**src/rtl/hack_cpu_pkg.sv**
```systemverilog
// Shared types and field positions for the multi-cycle Hack CPU.
package hack_cpu_pkg;

    typedef enum logic [2:0] {
        FETCH,
        DECODE,
        MEM_RD,
        EXEC,
        MEM_WR,
        HALTED
    } state_t;

    // Instruction word field positions
    localparam int IR_TYPE    = 15;
    localparam int IR_ABIT    = 12;
    localparam int IR_CMP_HI  = 11;
    localparam int IR_CMP_LO  = 6;
    localparam int IR_DEST_A  = 5;
    localparam int IR_DEST_D  = 4;
    localparam int IR_DEST_M  = 3;
    localparam int IR_JMP_HI  = 2;
    localparam int IR_JMP_LO  = 0;

    // Jump codes (j1 j2 j3)
    localparam logic [2:0] J_NULL = 3'd0;
    localparam logic [2:0] J_GT   = 3'd1;
    localparam logic [2:0] J_EQ   = 3'd2;
    localparam logic [2:0] J_GE   = 3'd3;
    localparam logic [2:0] J_LT   = 3'd4;
    localparam logic [2:0] J_NE   = 3'd5;
    localparam logic [2:0] J_LE   = 3'd6;
    localparam logic [2:0] J_MP   = 3'd7;

    // Jump condition from the ALU flags of the result being written back
    function automatic logic jump_taken(input logic [2:0] j, input logic zr, input logic ng);
        logic t;
        case (j)
            J_NULL:  t = 1'b0;
            J_GT:    t = ~ng & ~zr;
            J_EQ:    t = zr;
            J_GE:    t = ~ng;
            J_LT:    t = ng;
            J_NE:    t = ~zr;
            J_LE:    t = ng | zr;
            J_MP:    t = 1'b1;
            default: t = 1'b0;
        endcase
        return t;
    endfunction

endpackage

```
**src/rtl/hack_alu.sv**
```systemverilog
// Standard Hack ALU: pre-zero/negate each operand, add or AND, optional output negate.
module hack_alu #(
    parameter int D_WIDTH = 16
) (
    input  logic [D_WIDTH-1:0] x,
    input  logic [D_WIDTH-1:0] y,
    input  logic               zx,
    input  logic               nx,
    input  logic               zy,
    input  logic               ny,
    input  logic               f,
    input  logic               no,
    output logic [D_WIDTH-1:0] out,
    output logic               zr,
    output logic               ng
);

    logic [D_WIDTH-1:0] xa, ya, fo;

    // Purely combinational compute of result and flags
    always_comb begin
        xa  = zx ? '0 : x;
        if (nx) xa = ~xa;
        ya  = zy ? '0 : y;
        if (ny) ya = ~ya;
        fo  = f ? (xa + ya) : (xa & ya);
        out = no ? ~fo : fo;
        zr  = (out == '0);
        ng  = out[D_WIDTH-1];
    end

endmodule

```
**src/rtl/hack_cpu_mc.sv**
```systemverilog
// Multi-cycle Hack CPU with req/ack handshakes to ROM and RAM and self-loop halt detection.
module hack_cpu_mc
    import hack_cpu_pkg::*;
#(
    parameter int WORD_WIDTH        = 16,
    parameter int ROM_ADDRESS_WIDTH = 15,  // must not exceed WORD_WIDTH (jump target is A)
    parameter int RAM_ADDRESS_WIDTH = 15,
    parameter int HALT_DETECT       = 1
) (
    input  logic                         clk,
    input  logic                         reset_n,
    output logic                         rom_req,
    output logic [ROM_ADDRESS_WIDTH-1:0] rom_addr,
    input  logic                         rom_ack,
    input  logic [WORD_WIDTH-1:0]        rom_data,
    output logic                         ram_req,
    output logic                         ram_we,
    output logic [RAM_ADDRESS_WIDTH-1:0] ram_addr,
    output logic [WORD_WIDTH-1:0]        ram_wdata,
    input  logic                         ram_ack,
    input  logic [WORD_WIDTH-1:0]        ram_rdata,
    output logic [ROM_ADDRESS_WIDTH-1:0] pc,
    output logic                         halted
);

    localparam logic [ROM_ADDRESS_WIDTH-1:0] PC_ONE = ROM_ADDRESS_WIDTH'(1);

    state_t                       state, state_nxt;
    logic [ROM_ADDRESS_WIDTH-1:0] pc_q, pc_pend, pc_next, jmp_tgt;
    logic [WORD_WIDTH-1:0]        a_q, d_q, ir_q, m_lat, wdata_q;
    logic [WORD_WIDTH-1:0]        alu_y, alu_r, jmp_src;
    logic [RAM_ADDRESS_WIDTH-1:0] addr_q;
    logic                         alu_zr, alu_ng, taken, halt_now;
    logic                         halt_pend, prev_a;
    logic                         rom_req_q, ram_req_q, ram_we_q, halted_q;
    logic [5:0]                   cmp;

    assign cmp = ir_q[IR_CMP_HI:IR_CMP_LO];

    hack_alu #(.D_WIDTH(WORD_WIDTH)) u_alu (
        .x  (d_q),
        .y  (alu_y),
        .zx (cmp[5]),
        .nx (cmp[4]),
        .zy (cmp[3]),
        .ny (cmp[2]),
        .f  (cmp[1]),
        .no (cmp[0]),
        .out(alu_r),
        .zr (alu_zr),
        .ng (alu_ng)
    );

    // Operand select, jump resolution and halt detection for the EXEC cycle
    always_comb begin
        alu_y    = ir_q[IR_ABIT] ? m_lat : a_q;
        // Target is the A value after this instruction, so "A=M;JMP" works
        jmp_src  = ir_q[IR_DEST_A] ? alu_r : a_q;
        jmp_tgt  = jmp_src[ROM_ADDRESS_WIDTH-1:0];
        taken    = jump_taken(ir_q[IR_JMP_HI:IR_JMP_LO], alu_zr, alu_ng);
        pc_next  = taken ? jmp_tgt : (pc_q + PC_ONE);
        // "(END) @END; 0;JMP": taken jump back onto the preceding A-instruction
        halt_now = (HALT_DETECT != 0) && taken && prev_a && (jmp_tgt == (pc_q - PC_ONE));
    end

    // Next-state logic
    always_comb begin
        state_nxt = state;
        unique case (state)
            FETCH:   if (rom_req_q && rom_ack) state_nxt = DECODE;
            DECODE:  if (!ir_q[IR_TYPE])      state_nxt = FETCH;
                     else if (ir_q[IR_ABIT])  state_nxt = MEM_RD;
                     else                     state_nxt = EXEC;
            MEM_RD:  if (ram_req_q && ram_ack) state_nxt = EXEC;
            EXEC:    if (ir_q[IR_DEST_M])     state_nxt = MEM_WR;
                     else if (halt_now)       state_nxt = HALTED;
                     else                     state_nxt = FETCH;
            MEM_WR:  if (ram_req_q && ram_ack) state_nxt = halt_pend ? HALTED : FETCH;
            HALTED:  state_nxt = HALTED;
            default: state_nxt = FETCH;
        endcase
    end

    // State register and registered handshake outputs (drop at once on reset)
    always_ff @(posedge clk or negedge reset_n) begin
        if (!reset_n) begin
            state     <= FETCH;
            rom_req_q <= 1'b0;
            ram_req_q <= 1'b0;
            ram_we_q  <= 1'b0;
            halted_q  <= 1'b0;
        end else begin
            state     <= state_nxt;
            rom_req_q <= (state_nxt == FETCH);
            ram_req_q <= (state_nxt == MEM_RD) || (state_nxt == MEM_WR);
            ram_we_q  <= (state_nxt == MEM_WR);
            halted_q  <= (state_nxt == HALTED);
        end
    end

    // Architectural registers, latched operands and deferred PC update
    always_ff @(posedge clk or negedge reset_n) begin
        if (!reset_n) begin
            pc_q      <= '0;
            pc_pend   <= '0;
            a_q       <= '0;
            d_q       <= '0;
            ir_q      <= '0;
            m_lat     <= '0;
            wdata_q   <= '0;
            addr_q    <= '0;
            halt_pend <= 1'b0;
            prev_a    <= 1'b0;
        end else begin
            unique case (state)
                FETCH: if (rom_req_q && rom_ack) ir_q <= rom_data;
                DECODE: begin
                    addr_q <= a_q[RAM_ADDRESS_WIDTH-1:0];
                    if (!ir_q[IR_TYPE]) begin
                        a_q    <= ir_q;
                        pc_q   <= pc_q + PC_ONE;
                        prev_a <= 1'b1;
                    end
                end
                MEM_RD: if (ram_req_q && ram_ack) m_lat <= ram_rdata;
                EXEC: begin
                    // M write targets the A value from before this instruction
                    addr_q  <= a_q[RAM_ADDRESS_WIDTH-1:0];
                    wdata_q <= alu_r;
                    prev_a  <= 1'b0;
                    if (ir_q[IR_DEST_A]) a_q <= alu_r;
                    if (ir_q[IR_DEST_D]) d_q <= alu_r;
                    if (ir_q[IR_DEST_M]) begin
                        pc_pend   <= pc_next;
                        halt_pend <= halt_now;
                    end else begin
                        pc_q <= pc_next;
                    end
                end
                MEM_WR: if (ram_req_q && ram_ack) pc_q <= pc_pend;
                default: ;
            endcase
        end
    end

    assign rom_req   = rom_req_q;
    assign rom_addr  = pc_q;
    assign ram_req   = ram_req_q;
    assign ram_we    = ram_we_q;
    assign ram_addr  = addr_q;
    assign ram_wdata = wdata_q;
    assign pc        = pc_q;
    assign halted    = halted_q;

endmodule

```
**config.mk**
```make
export PLATFORM = ihp-sg13g2
export DESIGN_NAME = hack_cpu_mc
export DESIGN_NICKNAME = d
export VERILOG_FILES = /design/src/rtl/hack_cpu_pkg.sv /design/src/rtl/hack_alu.sv /design/src/rtl/hack_cpu_mc.sv
export SDC_FILE = /design/constraint.sdc
export NUM_CORES = 1
export LEC_CHECK = 0
export BUFFER_PORTS_ARGS = -buffer_cell sg13g2_buf_4
export CAP_MARGIN = 0
export CORE_ASPECT_RATIO = 0.8
export CORE_MARGIN = 30
export CORE_UTILIZATION = 50
export CTS_BUF_LIST = sg13g2_buf_8
export DETAILED_ROUTE_END_ITERATION = 16
export HOLD_SLACK_MARGIN = 0.02
export PLACE_DENSITY = 0.69
export SYNTH_ARGS = -nofsm -noshare
export SYNTH_HDL_FRONTEND = slang
export SYNTH_HIERARCHICAL = 1
export SYNTH_SLANG_ARGS = --single-unit
```
**constraint.sdc**
```tcl
create_clock -name clk -period 4 [get_ports clk]
set_clock_uncertainty 0.1 [all_clocks]
set_input_delay 0.2 -clock clk [delete_from_list [all_inputs] [get_ports clk]]
set_output_delay 0.2 -clock clk [all_outputs]
set_load 0.005 [all_outputs]
```
==> results.yml, run 1 <==
status:
  status: "complete, but fails checks"
  violations: "fanout limit"
sta:
  fanout_violations: 1
  tns_ns: 0
  finalSetupViolCount: 0
  finalHoldViolCount: 0
  min_period_ns: 3.77
  fin_crit_sh_pct: 94.3
  hold_slack_ns: 0.166
  slew_violations: 0
  relSlewSlack_pct: 69.8
  worstMarginPinSlew_ns: 0.758
  max_freq_ghz: 0.265
detailed_routing:
  wl_per_cell_um: 31.1
  drtPass1Iterations: 5
  drt_iter0_drc: 483
  routed_wirelength_um: 37700
  drcViolationCount: 0
  vias: 7891
  viasPerCell: 6.52
  drtAntennaViolNets: 0
synth:
  synth_common_cells: "136 x mux2_1, 134 x dfrbpq_1, 83 x xnor2_1"
  yosys.cell_types.count: 38
  ys_warn_count: 4
  synth-compound-area-share_pct: 10.8
  syn_area_per_cell_um2: 16.5
  ys_ff_latch: 134
  yosysTopAreaCell: "dfrbpq_1"
  synth_comb_area_leader: "simple AND/OR/NAND/NOR gates"
  synth_xor_area_share_pct: 8.47
  syn_nets: 1021
  synthTopCellsByArea: "dfrbpq_1 40%, mux2_1 15%, xnor2_1 7.4%"
  syn_inst: 985
  synthMuxAreaShare_pct: 15.1
  synth-main-ff-cell: "dfrbpq_1"
  synth_top_area_share_pct: 40.3
  ys_seq_area_share_pct: 40.3
  synthSimpleGateAreaFrac_pct: 19.4
  netlist_area_mm2: 0.0163
  yosysMostFrequentCell: "mux2_1"
die:
  rows: 42
  dieArea_mm2: 0.0580
  n_tap_cell: 0
  core_mm2: 0.0319
  ioPinCount: 101
  die_width_um: 262
  initial_core_util_pct: 51.0
  die_h_um: 221
cts:
  clock-sinks: 134
  cts-buffers-inserted: 49
  cts_buffer_depth: 3
  cts-root-buf: "buf_8"
  clk_pin_slew_ns: 0.03
  cts_tree: "done"
  clock_latency_ns: 0.31
  h-tree-depth: 5
global_routing:
  grt_overflow: 0
  grt_usage_pct: 8.52
  grt_first_pass_wirelength_um: 57200
  antenna_found_initial: 0
  grt_pass1_vias: 8244
  grt_max_degree: 17
setup_path:
  worstPathCellList: "buf_2 -> mux2_1 -> nand2b_1 -> xnor2_1 -> a221oi_1 -> nor3_2 -> or3_1 -> buf_1 -> nand2_1 -> a21o_1 -> a221oi_1 -> nand4_1 -> a22oi_1 -> nand3b_1 -> nor4_2 -> nor2_1 -> nor3_1 -> buf_1 -> buf_1 -> nand2_1 -> o21ai_1 -> o21ai_1 -> mux2_1"
  worst-path-max-fanout: 8
  crit_path_max_incr_delay_ns: 0.23
  cpMaxStageDelayCell: "a221oi_1"
  worst_path_most_repeated_cell: "buf_1"
  cp-start-kind: "register"
  path_class: "reg -> reg"
  cp.arrival_ns: 3.85
  cp-end-kind: "register"
  crit_required_ns: 4.08
power_and_ir_drop:
  ir_drop_uv: 3350
  p_leak_nw: 917
  power_density_mw_per_mm2: 165
cells_and_area:
  fin_nets: 1242
  fin_util_pct: 61.2
  diodes: 0
  drive_gt1_share_pct: 14.5
  finish.instance_area_mm2: 0.0196
  area_growth_syn_to_layout_pct: 20.0
placement:
  dpl-instance-area_mm2: 0.0177
  io_buffers: 100
  place_congestion: 0.543
  dp_hpwl_um: 29500
job:
  max_cap_viol_count: 0
min_path:
  hold_class: "in -> reg"
## flip-flops by register name, indices dropped and copies added, names as in the netlist, 3 cells and up
register   cells
a_q           16
d_q           16
ir_q          16
m_lat         16
ram_wdata     16
pc            15
pc_pend       15
ram_addr      15
state          3
## worst max-delay path, delay by kind of cell (launching register included)
family	cells	cell delay (ns)
AOI/OAI and AO/OA	6	0.81
xor gates and xnor gates	1	0.17
buffers and inverters	4	0.72
DFF	1	0.20
muxes	2	0.32
and+or+nand+nor	10	1.32
## per-stage QoR
stage | power, mW | instances | setup WS [ns]
floorplan | 1.82 | 985 | 0.634
global placement | 1.86 | 1109 | 0.278
detailed placement | 1.86 | 1109 | 0.232
CTS | 3.22 | 1197 | 0.224
global route | 3.28 | 1210 | -0.0399
finish | 3.22 | 1210 | 0.228
## final timing paths
check                                       start                     end  slack, ns  cells after the start
max                          ir_q[12]$_DFFE_PN0P_       pc[9]$_DFFE_PN0P_       0.23                     23
max reg2reg                  ir_q[12]$_DFFE_PN0P_       pc[9]$_DFFE_PN0P_       0.23                     23
min                                       rom_ack     ir_q[3]$_DFFE_PN0P_       0.17                      5
min in group asynchronous                 reset_n  pc_pend[0]$_DFFE_PN0P_       0.40                      2
max in group asynchronous                 reset_n   m_lat[12]$_DFFE_PN0P_       2.23                      7
min reg2reg                pc_pend[7]$_DFFE_PN0P_  pc_pend[7]$_DFFE_PN0P_       0.19                      2
## cell type report
| cell class | instances | area [µm²] |
|---|---|---|
| fillers | 1612 | 12400 |
| repair buffers | 253 | 2900 |
| clock buffers | 49 | 1160 |
| flip-flops and latches | 134 | 6560 |
| clock inverters | 6 | 32.7 |
| inverters | 22 | 132 |
| multi-input cells | 746 | 8770 |
## cell families (layout without fill, tap and decap cells)
logic type,after synthesis,in the layout
flip-flops,134,134
buffers and inverters,105,330
multiplexers,136,136
AND/OR/NAND/NOR,346,346
AO/OA/AOI/OAI,169,169
XOR/XNOR,95,95
## metal layers
metal / wire, µm / vias up / GRT usage, %
Metal1: - / 3996 / -
Metal2: 17700 / 3722 / 18.6
Metal3: 19200 / 168 / 15.7
Metal4: 762 / 5 / 0.0225
Metal5: 23 / - / 0
## power by group
part           internal [mW]  switching [mW]
Combinational         0.0362          0.0257
Clock                  0.899           0.457
Sequential              1.80               0
Total                   2.73           0.483
## cells in the final DEF, fill, tap and decap left out, drive strengths merged
| cell | instances |
|---|---|
| or4 | 4 |
| xor2 | 12 |
| xnor2 | 83 |
| a22oi | 30 |
| nand2 | 80 |
| and4 | 5 |
| o21ai | 62 |
| nand3b | 10 |
| nand3 | 27 |
| or3 | 7 |
| inv | 28 |
| mux2 | 136 |
| a21oi | 42 |
| dfrbpq | 134 |
| a221oi | 22 |
| nor3 | 21 |
| and2 | 26 |
| nand2b | 19 |
| and3 | 8 |
| buf | 269 |
| dlygate4sd3 | 33 |
| a21o | 13 |
| or2 | 10 |
| nor4 | 11 |
| nor2b | 29 |
| nand4 | 18 |
| nor2 | 71 |
## repair_timing
action	4_1_cts	5_1_grt
setup endpoints to repair	0	25
gates resized for setup	0	1
setup buffers	0	13
hold endpoints to repair	36	0
hold buffers	33	0
(Power assumes the default switching activity.)
==> inputs of run 2 (changes only) <==
- CORE_MARGIN: 30 -> 18
==> run 2 against run 1 <==
The run still ends with fanout limit unresolved. Global-route usage up 2.0 points. Power down 0.22%. Sequential share of layout area fell by 0.12 points. First-iteration DRC count down 9.1%. Via count is 0.79% higher. Register-to-register slack hardly changed. Sequential power about the same. Critical path type unchanged. Critical endpoint is now ram_we$_DFF_PN0_. Largest cell class unchanged. Largest power group unchanged.
==> results.yml, run 2 (synthesis gave the netlist of run 1 again) <==
placement:
  dp_hpwl_um: 29000
  io_buffers: 100
  place_congestion: 0.513
  dpl.cell_count: 1115
cells_and_area:
  diodes: 0
  regArea_mm2: 0.00656
  fin_util_pct: 61.5
  fin_nets: 1249
  multiInputGateArea_mm2: 0.00878
  drive_gt1_share_pct: 15.2
  area_growth_syn_to_layout_pct: 20.5
  layout_commonest_cell: "mux2_1"
  nFillCells: 1633
  layout_common_cells: "136 x mux2_1, 134 x dfrbpq_1, 113 x buf_1, 103 x buf_4, 83 x xnor2_1"
  fin_cells: 1217
cts:
  cts-root-buf: "buf_8"
  clock-sinks: 134
  clk_pin_slew_ns: 0.02
  h-tree-depth: 5
  clock_latency_ns: 0.30
  cts_buffer_depth: 3
  cts_tree: "done"
  cts-buffers-inserted: 49
power_and_ir_drop:
  power_density_mw_per_mm2: 164
  combinationalPowerShare_pct: 1.9
  p_sw_uw: 476
  p_int_mw: 2.73
  sequentialPowerShare_pct: 56.0
  p_leak_nw: 908
  ir_drop_uv: 3070
  clkPwrFrac_pct: 42.1
  p_sw_share_pct: 14.8
setup_path:
  worst-path-max-fanout: 8
  path_class: "reg -> reg"
  cp-endpoint: "ram_we$_DFF_PN0_"
  crit_path_max_incr_delay_ns: 0.27
  worstPathCellList: "buf_2 -> mux2_1 -> nor2b_2 -> xnor2_1 -> nand3_1 -> a221oi_1 -> buf_2 -> o21ai_1 -> nand2_1 -> xnor2_1 -> a221oi_1 -> buf_1 -> buf_1 -> xnor2_1 -> mux2_1 -> and3_1 -> a221oi_1 -> a22oi_1 -> nand3_1 -> buf_4 -> a221oi_1"
  crit_required_ns: 4.06
  reg2reg_from: "ir_q[12]$_DFFE_PN0P_"
  worst_path_most_repeated_cell: "a221oi_1"
  critical_path.top_delay_family: "compound AO/OA/AOI/OAI gates"
  crit_start: "ir_q[12]$_DFFE_PN0P_"
  cp-end-kind: "register"
  critical_path_depth: 21
  reg2reg_to: "ram_we$_DFF_PN0_"
  ff2ff_setup_slack_ns: 0.23
  cp-start-kind: "register"
  cpMaxStageDelayCell: "xnor2_1"
  r2r.worst_path.cells: 21
  critical_path_buf_inv_count: 5
  cp.arrival_ns: 3.82
global_routing:
  grt_first_pass_wirelength_um: 57600
  grt_usage_pct: 10.5
  grt_max_degree: 17
  grt_overflow: 0
  grt_pass1_vias: 8389
  antenna_found_initial: 0
sta:
  fanout_violations: 1
  min_period_ns: 3.77
  relSlewSlack_pct: 75.5
  worstMarginPinSlew_ns: 0.615
  finalHoldViolCount: 0
  max_freq_ghz: 0.266
  tns_ns: 0
  finalSetupViolCount: 0
  slew_violations: 0
  fin_crit_sh_pct: 94.1
die:
  die_width_um: 238
  die_h_um: 197
  initial_core_util_pct: 51.0
  core_mm2: 0.0319
  dieArea_mm2: 0.0470
  ioPinCount: 101
  rows: 42
  n_tap_cell: 0
detailed_routing:
  drtAntennaViolNets: 0
  drcViolationCount: 0
  drtPass1Iterations: 5
  routed_wirelength_um: 37200
  wl_per_cell_um: 30.5
  drt_iter0_drc: 439
  vias: 7953
  viasPerCell: 6.53
job:
  max_cap_viol_count: 0
min_path:
  hold_class: "in -> reg"
  holdPathStages: 5
status:
  violations: "fanout limit"
  status: "complete, but fails checks"
run 2: cell count changes in the layout (fill, tap and decap cells not counted), sizes merged:
cell / previous run / this run
dlygate4sd3: 33 / 32
buf: 269 / 277
run 2: worst min path at each step:
| stage | start | endpoint | slack [ns] |
|---|---|---|---|
| global route | rom_ack | ir_q[3]$_DFFE_PN0P_ | 0.17 |
| global placement | pc_pend[7]$_DFFE_PN0P_ | pc_pend[7]$_DFFE_PN0P_ | 0.18 |
| detailed placement | pc_pend[7]$_DFFE_PN0P_ | pc_pend[7]$_DFFE_PN0P_ | 0.18 |
| finish | rom_ack | ir_q[3]$_DFFE_PN0P_ | 0.16 |
| floorplan | pc_pend[7]$_DFFE_PN0P_ | pc_pend[7]$_DFFE_PN0P_ | 0.16 |
| CTS | rom_ack | ir_q[3]$_DFFE_PN0P_ | 0.14 |
run 2: final cells by class:
type / instances / share of cell area (%)
clock buffers: 49 / 5.89
inverters: 22 / 0.675
flip-flops and latches: 134 / 33.5
clock inverters: 6 / 0.166
multi-input cells: 746 / 44.7
repair buffers: 260 / 15.1
run 2: metrics by stage:
step,instance area (µm²),setup WS (ns),hold WS (ns),total power [mW]
2_1_floorplan,16300,0.634,0.163,1.82
3_3_place_gp,17800,0.188,0.176,1.86
3_5_place_dp,17800,0.124,0.179,1.86
4_1_cts,19500,0.0964,0.135,3.22
5_1_grt,19600,-0.0607,0.167,3.29
6_report,19600,0.235,0.156,3.21
run 2: metal layers:
| metal | routed length (µm) | track usage (%) |
|---|---|---|
| Metal5 | 68 | 0.0654 |
| Metal4 | 1140 | 0.318 |
| Metal3 | 19500 | 20.0 |
| Metal2 | 16500 | 21.8 |
run 2: power groups by stage:
stage,Combinational (mW),Sequential [mW],Clock [mW]
detailed placement,0.0413,1.81,0
global route,0.0656,1.80,1.42
global placement,0.0413,1.81,0
finish,0.0611,1.80,1.35
CTS,0.0612,1.80,1.36
floorplan,0.000129,1.82,0
run 2: worst register-to-register path, delay by kind of cell (launching register included):
| kind | cells | stage delay [ns] |
|---|---|---|
| AO/OA/AOI/OAI | 6 | 0.96 |
| AND/OR/NAND/NOR | 5 | 0.67 |
| buffers and inverters | 5 | 0.65 |
| XOR/XNOR | 3 | 0.55 |
| multiplexers | 2 | 0.44 |
| flip-flops | 1 | 0.25 |
run 2: repair_timing:
item / in CTS / in global routing
endpoints found under the setup margin: 0 / 29
resized for setup: 0 / 8
setup buffers: 0 / 15
hold buffers: 32 / 0
hold endpoints to repair: 32 / 0
==> inputs of run 3 (changes only) <==
- SETUP_SLACK_MARGIN: not set -> 0.3
==> run 3 against run 2 <==
Register-to-register slack improved by 0.13 ns. Sequential share of layout area decreased by 0.90 points. Non-clock buffer count up 57. Worst hold slack lost 0.0040 ns. Cell area is 2.8% higher. Critical endpoint is now pc[3]$_DFFE_PN0P_. Final cell count rose by 4.7%. Power barely moved. Global-route usage barely moved. The flow still finishes with violations (fanout limit). Die area stayed put. Critical path depth is 2 higher. Routed wire length grew 3.3%. Sequential power about the same.
==> results.yml, run 3 (synthesis gave the netlist of run 1 again) <==
status:
  status: "complete, but fails checks"
  violations: "fanout limit"
detailed_routing:
  drt_iter0_drc: 565
  drtPass1Iterations: 5
  wl_per_cell_um: 30.1
  metal4_length_um: 1390
  routed_wirelength_um: 38400
  wirelength_metal2_um: 17200
  viasPerCell: 6.50
  drcViolationCount: 0
  drtAntennaViolNets: 0
  vias: 8277
  route.metal3.wl_um: 19700
cells_and_area:
  layout_common_cells: "162 x buf_1, 136 x mux2_1, 132 x dfrbpq_1, 104 x buf_4, 83 x xnor2_1"
  diodes: 0
  fin_nets: 1306
  drive_gt1_share_pct: 16.3
  layout_commonest_cell: "buf_1"
  area_growth_syn_to_layout_pct: 23.9
  fin_util_pct: 63.2
cts:
  clock-sinks: 134
  cts_tree: "done"
  cts-root-buf: "buf_8"
  cts-buffers-inserted: 49
  clk_pin_slew_ns: 0.02
  clock_latency_ns: 0.31
  cts_buffer_depth: 3
  h-tree-depth: 5
power_and_ir_drop:
  p_leak_nw: 881
  power_density_mw_per_mm2: 159
  ir_drop_uv: 2950
global_routing:
  grt_overflow: 0
  antenna_found_initial: 0
  grt_pass1_vias: 8414
  grt_usage_pct: 10.5
  grt_max_degree: 17
  grt_first_pass_wirelength_um: 57800
sta:
  min_period_ns: 3.63
  fanout_violations: 1
  finalSetupViolCount: 0
  finalHoldViolCount: 0
  hold_slack_ns: 0.152
  worstMarginPinSlew_ns: 0.611
  rsz0062_at_grt: "yes"
  slew_violations: 0
  relSlewSlack_pct: 75.6
  tns_ns: 0
  max_freq_ghz: 0.275
  fin_crit_sh_pct: 90.8
min_path:
  min_to: "ir_q[3]$_DFFE_PN0P_"
  hold_class: "in -> reg"
  min_from: "rom_ack"
  holdPathStages: 5
setup_path:
  reg2reg_from: "ir_q[12]$_DFFE_PN0P_"
  path_class: "reg -> reg"
  r2r.worst_path.cells: 23
  ff2ff_setup_slack_ns: 0.37
  cp-end-kind: "register"
  cp.arrival_ns: 3.71
  crit_required_ns: 4.08
  cp-start-kind: "register"
  worst-path-max-fanout: 8
  reg2reg_to: "pc[3]$_DFFE_PN0P_"
job:
  max_cap_viol_count: 0
die:
  dieArea_mm2: 0.0470
  n_tap_cell: 0
  ioPinCount: 101
  core_mm2: 0.0319
  rows: 42
  die_h_um: 197
  die_width_um: 238
  initial_core_util_pct: 51.0
placement:
  io_buffers: 100
  place_congestion: 0.513
  dp_hpwl_um: 29000
==> run 3: where the power goes <==
part	switching, mW	total, mW	internal (mW)
clock network	0.452	1.35	0.899
logic	0.0254	0.0612	0.0356
registers	0	1.80	1.80
==> run 3: routing by layer <==
layer / up-vias / part of all wire, % / global-route usage (%)
Metal1: 4130 / - / -
Metal2: 3862 / 45 / 21.9
Metal3: 273 / 51 / 20.0
Metal4: 12 / 3.6 / 0.318
Metal5: - / 0.23 / 0.0654
==> run 3: how the worst max path moves through the flow <==
stage                          from                end  slack, ns  depth (start not counted)
2_1_floorplan  ir_q[12]$_DFFE_PN0P_  pc[6]$_DFFE_PN0P_       0.63                         22
3_3_place_gp   ir_q[12]$_DFFE_PN0P_   ram_we$_DFF_PN0_       0.19                         21
3_5_place_dp   ir_q[12]$_DFFE_PN0P_   ram_we$_DFF_PN0_       0.12                         20
4_1_cts        ir_q[12]$_DFFE_PN0P_   halted$_DFF_PN0_       0.30                         21
5_1_grt        ir_q[12]$_DFFE_PN0P_   halted$_DFF_PN0_       0.12                         23
6_report       ir_q[12]$_DFFE_PN0P_  pc[3]$_DFFE_PN0P_       0.37                         23
==> run 3: timing repair <==
action                                  CTS  global route
resized for setup                         5            29
endpoints found under the setup margin   17            37
setup buffers                             8            64
pin swaps                                 4            50
hold buffers                             32             0
hold endpoints to repair                 32             0
==> run 3: critical path, cell delays in order, from the launching register on <==
cell	delay (ns)
dfrbpq_2	0.21
buf_1	0.09
mux2_1	0.16
nand2b_2	0.05
xnor2_1	0.22
nor2_1	0.11
or4_1	0.21
or3_2	0.24
a221oi_1	0.22
buf_1	0.13
nor4_2	0.04
a221oi_1	0.16
nand4_1	0.14
a22oi_1	0.11
nand3b_1	0.14
nor4_2	0.21
nand2b_1	0.16
a21oi_2	0.12
or3_2	0.16
buf_2	0.10
mux2_1	0.17
and2_1	0.08
a221oi_1	0.10
o21ai_1	0.07
==> run 3: layout make-up <==
class	count	area, µm²
Inverter	22	132
Clock buffer	49	1160
Clock inverter	6	32.7
Fill cell	1598	11800
Sequential cell	134	6570
Multi-Input combinational cell	746	8840
Timing Repair Buffer	317	3450
==> run 3: stage by stage <==
stage               cell area (µm²)  cells  setup WS, ns  power, mW
finish                        20200   1274         0.366       3.21
floorplan                     16300    985         0.634       1.82
CTS                           19600   1210         0.303       3.22
detailed placement            17800   1115         0.124       1.86
global placement              17800   1115         0.188       1.86
global route                  20200   1274         0.122       3.29
